$ cat src/rtl/conv_pool_relu.sv
// conv_pool_relu
//   2x2 max-pool plus optional ReLU on the fp16 conv result stream, followed by
//   a small FIFO of pooled values.
//
//   Every 4 accepted din samples form one pooling group. The pooled maximum is
//   pushed into the FIFO on the edge that accepts the 4th sample. When relu_en
//   is high on that edge, a pooled value whose sign bit is set is replaced by +0.
//   A push that finds the FIFO full, with no pop on the same edge, is dropped
//   and sets the sticky overflow flag.
//
// Ports
//   clk         in   clock, rising edge
//   rst         in   asynchronous reset, active high
//   clear       in   synchronous flush of all state; overrides din_valid/dout_ready
//   relu_en     in   1 = clamp negative pooled values to +0
//   din_valid   in   din holds a conv result this cycle
//   din[15:0]   in   fp16 conv result
//   dout_ready  in   consumer accepts dout this cycle
//   dout_valid  out  FIFO not empty
//   dout[15:0]  out  FIFO head (0 while empty)
//   fifo_full   out  FIFO holds FIFO_DEPTH entries
//   overflow    out  sticky: a pooled value was dropped
//   group_cnt   out  completed 4-sample groups, wraps at 16 bits
//
// Group phase
//   phase | meaning
//   0     | waiting for 1st sample; it loads run_max unconditionally
//   1     | waiting for 2nd sample; replaces run_max if strictly greater
//   2     | waiting for 3rd sample; replaces run_max if strictly greater
//   3     | waiting for 4th sample; pooled value pushed on acceptance

module conv_pool_relu #(
    parameter int FIFO_DEPTH = 8
) (
    input  logic        clk,
    input  logic        rst,
    input  logic        clear,
    input  logic        relu_en,
    input  logic        din_valid,
    input  logic [15:0] din,
    input  logic        dout_ready,
    output logic        dout_valid,
    output logic [15:0] dout,
    output logic        fifo_full,
    output logic        overflow,
    output logic [15:0] group_cnt
);

    localparam int AW = $clog2(FIFO_DEPTH);

    // fp16 ordering on raw bits: +0 and -0 compare equal, positives rank by
    // magnitude, negatives by inverse magnitude. NaN/Inf are not special.
    function automatic logic fp16_gt(input logic [15:0] a, input logic [15:0] b);
        logic a_zero;
        logic b_zero;
        a_zero = (a[14:0] == 15'd0);
        b_zero = (b[14:0] == 15'd0);
        if (a_zero && b_zero)
            return 1'b0;
        if (a[15] != b[15])
            return b[15];
        if (!a[15])
            return a[14:0] > b[14:0];
        return a[14:0] < b[14:0];
    endfunction

    logic [1:0]    phase;
    logic [15:0]   run_max;
    logic [AW:0]   wr_ptr;
    logic [AW:0]   rd_ptr;
    logic [15:0]   mem [FIFO_DEPTH];

    logic          din_gt;
    logic [15:0]   pooled;
    logic [15:0]   push_data;
    logic          push_req;
    logic          push_ok;
    logic          pop;
    logic          fifo_empty;

    // Extra pointer bit separates full from empty when the indices match.
    assign fifo_empty = (wr_ptr == rd_ptr);
    assign fifo_full  = (wr_ptr[AW] != rd_ptr[AW]) &&
                        (wr_ptr[AW-1:0] == rd_ptr[AW-1:0]);

    assign dout_valid = !fifo_empty;
    // Masked while empty so dout reads 0 after reset/clear without resetting mem.
    assign dout       = fifo_empty ? 16'h0000 : mem[rd_ptr[AW-1:0]];

    // Equality keeps run_max, i.e. the earlier sample wins ties.
    assign din_gt    = fp16_gt(din, run_max);
    assign pooled    = din_gt ? din : run_max;
    assign push_data = (relu_en && pooled[15]) ? 16'h0000 : pooled;

    assign push_req = !clear && din_valid && (phase == 2'd3);
    assign pop      = !clear && dout_valid && dout_ready;
    // A full FIFO still takes the push when the head leaves on the same edge.
    assign push_ok  = push_req && (!fifo_full || pop);

    always_ff @(posedge clk or posedge rst) begin
        if (rst) begin
            phase   <= 2'd0;
            run_max <= 16'h0000;
        end else if (clear) begin
            phase   <= 2'd0;
            run_max <= 16'h0000;
        end else if (din_valid) begin
            phase <= phase + 2'd1;
            if (phase == 2'd0 || ((phase != 2'd3) && din_gt))
                run_max <= din;
        end
    end

    always_ff @(posedge clk or posedge rst) begin
        if (rst) begin
            wr_ptr    <= '0;
            rd_ptr    <= '0;
            overflow  <= 1'b0;
            group_cnt <= 16'd0;
        end else if (clear) begin
            wr_ptr    <= '0;
            rd_ptr    <= '0;
            overflow  <= 1'b0;
            group_cnt <= 16'd0;
        end else begin
            if (push_ok)
                wr_ptr <= wr_ptr + 1'b1;
            if (pop)
                rd_ptr <= rd_ptr + 1'b1;
            if (push_req && !push_ok)
                overflow <= 1'b1;
            if (push_req)
                group_cnt <= group_cnt + 16'd1;
        end
    end

    always_ff @(posedge clk) begin
        if (push_ok)
            mem[wr_ptr[AW-1:0]] <= push_data;
    end

endmodule

$ cat config.mk
export PLATFORM = ihp-sg13g2
export DESIGN_NAME = conv_pool_relu
export DESIGN_NICKNAME = d
export VERILOG_FILES = /design/src/rtl/conv_pool_relu.sv
export SDC_FILE = /design/constraint.sdc
export NUM_CORES = 1
export LEC_CHECK = 0
export ABC_AREA = 0
export BUFFER_PORTS_ARGS = -buffer_cell sg13g2_buf_2
export CAP_MARGIN = 20
export CORE_UTILIZATION = 60
export DETAILED_ROUTE_END_ITERATION = 10
export PLACE_DENSITY = 0.89
export SLEW_MARGIN = 10
export SYNTH_ARGS = -nofsm -noshare
export SYNTH_HDL_FRONTEND = slang
export SYNTH_SLANG_ARGS = --single-unit
$ cat constraint.sdc
create_clock -name clk -period 3.6 [get_ports clk]
set_input_delay 0.36 -clock clk [delete_from_list [all_inputs] [get_ports clk]]
set_output_delay 0.36 -clock clk [all_outputs]
set_load 0.01 [all_outputs]
# Word-level counts from Yosys, hierarchy flattened
# Memory sizes are Yosys's and may differ from the RTL's.
# Index checks and enable logic that the tools add are counted.
[classes]
n_addsub = 4
mul = 0
div = 0
order_cmp = 2
n_eq_ne = 6
shift = 0
muxes = 30
bitwise_logic = 0
reduce_logical = 26
[ops]
columns = ["cell", "n"]
rows = [
  ["$mux 16", 8],
  ["$logic_not 15->1", 2],
  ["$add 16x1->16 const B", 1],
  ["$mux 1", 16],
  ["$mux 4", 4],
  ["$gt 15x15->1", 1],
  ["$lt 15x15->1", 1],
  ["$reduce_bool 2->1", 6],
  ["$logic_and 1x1->1", 10],
  ["$add 4x1->4 const B", 2],
  ["$eq 4x4->1", 1],
  ["$logic_not 1->1", 4],
  ["$mux 2", 2],
  ["$eq 3x3->1", 1],
  ["$add 2x1->2 const B", 1],
  ["$eq 2x2->1 const B", 1],
  ["$logic_not 2->1", 1],
  ["$logic_or 1x1->1", 2],
  ["$ne 1x1->1", 2],
  ["$ne 2x2->1 const B", 1],
  ["$reduce_and 2->1", 1],
]
[word_totals]
reg_bits = 43
latch_bits = 0
ram_bits = 128
romBits = 0
input_bits = 22
output_inout_bits = 35
wordCells = 75
n_memories = 1
[mem_list]
columns = ["memory", "words", "word_bits", "read_ports", "rd_ports_with_merged_regs", "write_ports", "line", "text"]
rows = [
  ["mem", 8, 16, 1, 0, 1, "71", "logic [15:0] mem [FIFO_DEPTH];"],
]

# Logic depth before layout (Yosys ltp)
[depth]
depth_word = 14
depth_mapped = 13
depth_no_buf = 8

# Worst setup path before layout
# Ideal clock, no wire load.
[synth_path]
path_kind = "input to register"
start = "input port din[11]"
end = "memory mem[0][10]"
setup_time_ns = 0.128
t_arrival_ns = 1.676
required_time_ns = 3.472
slack_ns = 1.796
path_stages = 11
n_path_buf = 3
cell_sequence = "nand2b_1 > nand3_1 > nor4_2 > nand4_1 > and2_1 > a221oi_1 > buf_8 > buf_16 > mux2_2 > buf_8 > o21ai_1"
[synth_between]
elab_chain_len = 8
word_cells_on_any_way = 12
cone_classes = "order compare (2); mux (7); reduce/logical (3)"
[synth_rtl]
columns = ["element", "line", "text"]
rows = [
  ["from (decl)", "40", "input logic [15:0] din,"],
  ["$gt 15x15->1", "63", "return a[14:0] > b[14:0];"],
  ["$mux 1", "62", "if (!a[15])"],
  ["$mux 1", "64", "return a[14:0] < b[14:0];"],
  ["$mux 1", "62", ""],
  ["$mux 1 (*)", "60", "if (a[15] != b[15])"],
  ["$mux 16 (*)", "92", "assign pooled = din_gt ? din : run_max;"],
  ["$logic_and 1x1->1", "93", "assign push_data = (relu_en && pooled[15]) ? 16'h0000 : pooled;"],
  ["$mux 16 (*)", "93", ""],
  ["to (decl)", "71", ""],
]
# Every way passes the cells marked *; elsewhere a longest branch is shown, timed or not.

# Final worst setup path
[layout_path]
start = "register rd_ptr[2]"
end = "output port dout[0]"
[layout_between]
elab_chain_len = 2
word_cells_on_any_way = 3
cone_classes = "eq/ne (1); mux (1); memory (1)"
[layout_rtl]
columns = ["element", "line", "text"]
rows = [
  ["from (decl)", "70", "logic [AW:0] rd_ptr;"],
  ["from (signal assigned)", "129", "rd_ptr <= rd_ptr + 1'b1;"],
  ["$mem_v2 8x16 / $eq 4x4->1 (equally long branches)", "n/a", ""],
  ["$mux 16 (*)", "88", "assign dout = fifo_empty ? 16'h0000 : mem[rd_ptr[AW-1:0]];"],
  ["to (decl)", "43", "output logic [15:0] dout,"],
]
# Marked as above.

==> impl_metrics.yaml <==
worst_hold_path:
  hold_path.class: "input pin to flop"
  hold_start: "clear"
  worstHoldEndpoint: "wr_ptr[2]$_DFFE_PP0P_"
  whs_path_depth: 2
final_layout:
  syn_to_final_growth_pct: 15.3
  multi_input_area_mm2: 0.00636
  num_antenna_cells: 0
  drive_gt1_frac: 0.116
  layout.cells.non_filler: 1104
  register_area_mm2: 0.00838
  nNetsFinal: 1117
  final_util: 0.714
  fillers: 1089
run_status:
  status: "complete, but fails checks"
  violations: "fanout limit"
sta:
  final_max_slew_viol_count: 0
  fin_crit_ns: 2.78
  drv_fanout: 1
  relSlewSlack: 0.750
  skew_ns: 0.00825
  hold_viol: 0
  finalSetupTns_ns: 0
  timing.final.crit_share: 0.772
  fmax_ghz: 0.360
  finalSetupViolCount: 0
  worst_slack_ns: 0.820
  tightest_slew_ns: 0.627
  rsz0062_at_grt: "false"
worst_setup_path:
  rr_startpoint: "run_max[14]$_DFFE_PP0P_"
  rr_endpoint: "run_max[6]$_DFFE_PP0P_"
  cp-start-kind: "flop"
  reg2regPathDepth: 10
  crit_fanout: 8
  critical_path_required_ns: 3.24
  crit_path_frequent_cell: "buf_1"
  cpPeakStageDelay_ns: 0.43
  reg2reg_slack_ns: 1.09
  crit_type: "flop to output port"
  end_kind: "output port"
  crit_chain: "buf_1 > buf_1 > buf_1 > mux4_1 > nor2b_1 > a21oi_1 > nor2_1 > buf_2"
  cp_slowest_cell: "buf_1"
  arrival_ns: 2.42
power_and_ir_drop:
  power.density_mw_per_mm2: 283
  p_int_mw: 4.23
  combPwrFrac: 0.096
  p_sw_uw: 992
  peakVddDrop_mv: 4.94
  p_leak_nw: 590
  clockPowerShare: 0.376
  sw_frac_of_total: 0.190
  p_seq_frac: 0.528
cts:
  cts.repair.resized: 0
  cts_made_buffers: 49
  clock_latency_ns: 0.37
  clockBufferDepth: 3
  cts_tree: "done"
  post-cts-setup-buffers: 0
  cts.reportedPaths.clkPinSlew_ns: 0.03
  ctsHoldBuffers: 0
  cts_root_buffer: "buf_8"
  h-tree-depth: 5
  cts.sinks: 171
global_routing:
  grt_pass1_wl_um: 49600
  grt_max_degree: 17
  track_usage: 0.110
  grt_pass1_vias: 7088
  grt_overflow: 0
  antenna_found_initial: 0
logic_synthesis:
  ys_ff_latch: 171
  seq_area_frac_synth: 0.523
  ys_warn_count: 1
  synth_top_flop_cell: "dfrbpq_1"
  synth_top_area_frac: 0.523
  syn-instance-count: 877
  yosysMostFrequentCell: "dfrbpq_1"
  synthesis.area_mm2: 0.0160
  avgSynthCellArea_um2: 18.3
  synth_area_leader_cell: "dfrbpq_1"
  ys_types: 34
  synth_top_cells_by_area: "dfrbpq_1 (52%), o21ai_1 (7.7%), mux4_1 (7.6%)"
  synthTopCellsByCount: "dfrbpq_1 (171), nand2_1 (146), o21ai_1 (135)"
floorplan:
  initial_core_util: 0.620
  nWellTaps: 0
  ioPinCount: 57
  die_x_um: 198
  core-area_mm2: 0.0258
  rows: 42
  fp.dieH_um: 198
  dieArea_mm2: 0.0393
placed_design:
  place_ws_ns: 1.01
  place_inst: 1044
  place.gp.congestion: 0.489
  numPortBuffers: 56
  place_hpwl_um: 22700
drt:
  vias: 6981
  route.metal3.wl_um: 13400
  via_per_inst: 6.32
  drt-total-wl_um: 31600
  avgRoutedWirePerCell_um: 28.6
  dr_wl_metal4_um: 2030
  metal2Wirelength_um: 16000
  postRouteAntennaNets: 0
  drt_iter0_markers: 517
  drcViolationCount: 0
  firstDrtPassIters: 4
job:
  maxCapViolCount: 0
[power by group through the flow]
stage	registers, mW	clock network (mW)	logic, mW
global placement	2.77	0	0.471
detailed placement	2.78	0	0.485
floorplan	2.75	0	0.502
global route	2.77	2.05	0.545
CTS	2.76	1.96	0.491
finish	2.76	1.97	0.501
[kinds of logic after synthesis]
| group | share of synthesized area |
|---|---|
| AND/OR/NAND/NOR | 0.161 |
| XOR/XNOR | 0.0299 |
| buffers and inverters | 0.0791 |
| AO/OA/AOI/OAI | 0.112 |
| other | 0.000453 |
| multiplexers | 0.0949 |
| flip-flops | 0.523 |
[state kept, by name (all words and copies together), names as in the netlist]
| signal | flops |
|---|---|
| overflow | 1 |
| phase | 2 |
| run_max | 16 |
| wr_ptr | 4 |
| rd_ptr | 4 |
| mem | 128 |
| group_cnt | 16 |
[worst max-delay path: cells and delay by family (launching register included)]
family	cells	cell delay, ns
and+or+nand+nor	2	0.16
buffers and inverters	4	1.20
AOI/OAI and AO/OA	1	0.18
muxes	1	0.32
DFF	1	0.18
[cell type report]
cell class,instances,area share
clock buffer,49,0.0815
clock inverter,11,0.00324
inverter,43,0.0127
multi-input combinational,579,0.344
sequential,171,0.454
tie,128,0.0503
timing repair buffer,123,0.0539
[placed cells by master, fill, tap and decap left out, types with 24 or more instances in the layout]
cell type / Yosys / layout
nand2b_1: 24 / 24
o21ai_1: 135 / 135
buf_1: 27 / 67
buf_8: 13 / 33
a21oi_1: 34 / 34
tiehi: 1 / 128
inv_1: 43 / 54
dfrbpq_1: 171 / 171
nor2_1: 50 / 50
mux4_1: 32 / 32
nor2b_1: 26 / 26
buf_2: 23 / 56
nand2_1: 146 / 146
[routing by layer]
layer | global-route usage | part of all wire | up-vias
Metal5 | 0 | 0.0030 | -
Metal4 | 0.00801 | 0.064 | 9
Metal3 | 0.166 | 0.42 | 286
Metal1 | - | - | 3474
Metal2 | 0.277 | 0.51 | 3212
[worst max-delay path by stage]
| stage | from | to | slack, ns | cells after the start |
|---|---|---|---|---|
| global route | rd_ptr[2]$_DFFE_PP0P_ | dout[0] | 0.72 | 8 |
| global placement | din[11] | mem[1][4]$_DFFE_PP_ | 1.12 | 10 |
| CTS | rd_ptr[2]$_DFFE_PP0P_ | dout[0] | 0.83 | 8 |
| finish | rd_ptr[2]$_DFFE_PP0P_ | dout[0] | 0.82 | 8 |
| detailed placement | din[11] | mem[5][3]$_DFFE_PP_ | 1.01 | 10 |
| floorplan | din[11] | mem[0][10]$_DFFE_PP_ | 1.80 | 11 |
[stage by stage]
step	hold slack, ns	power [mW]	area, µm²
floorplan	0.262	3.26	16900
global placement	0.270	3.25	16900
detailed placement	0.276	3.26	16900
CTS	0.152	5.21	18500
global route	0.156	5.36	18500
finish	0.174	5.23	18500
(Power assumes the default switching activity.)
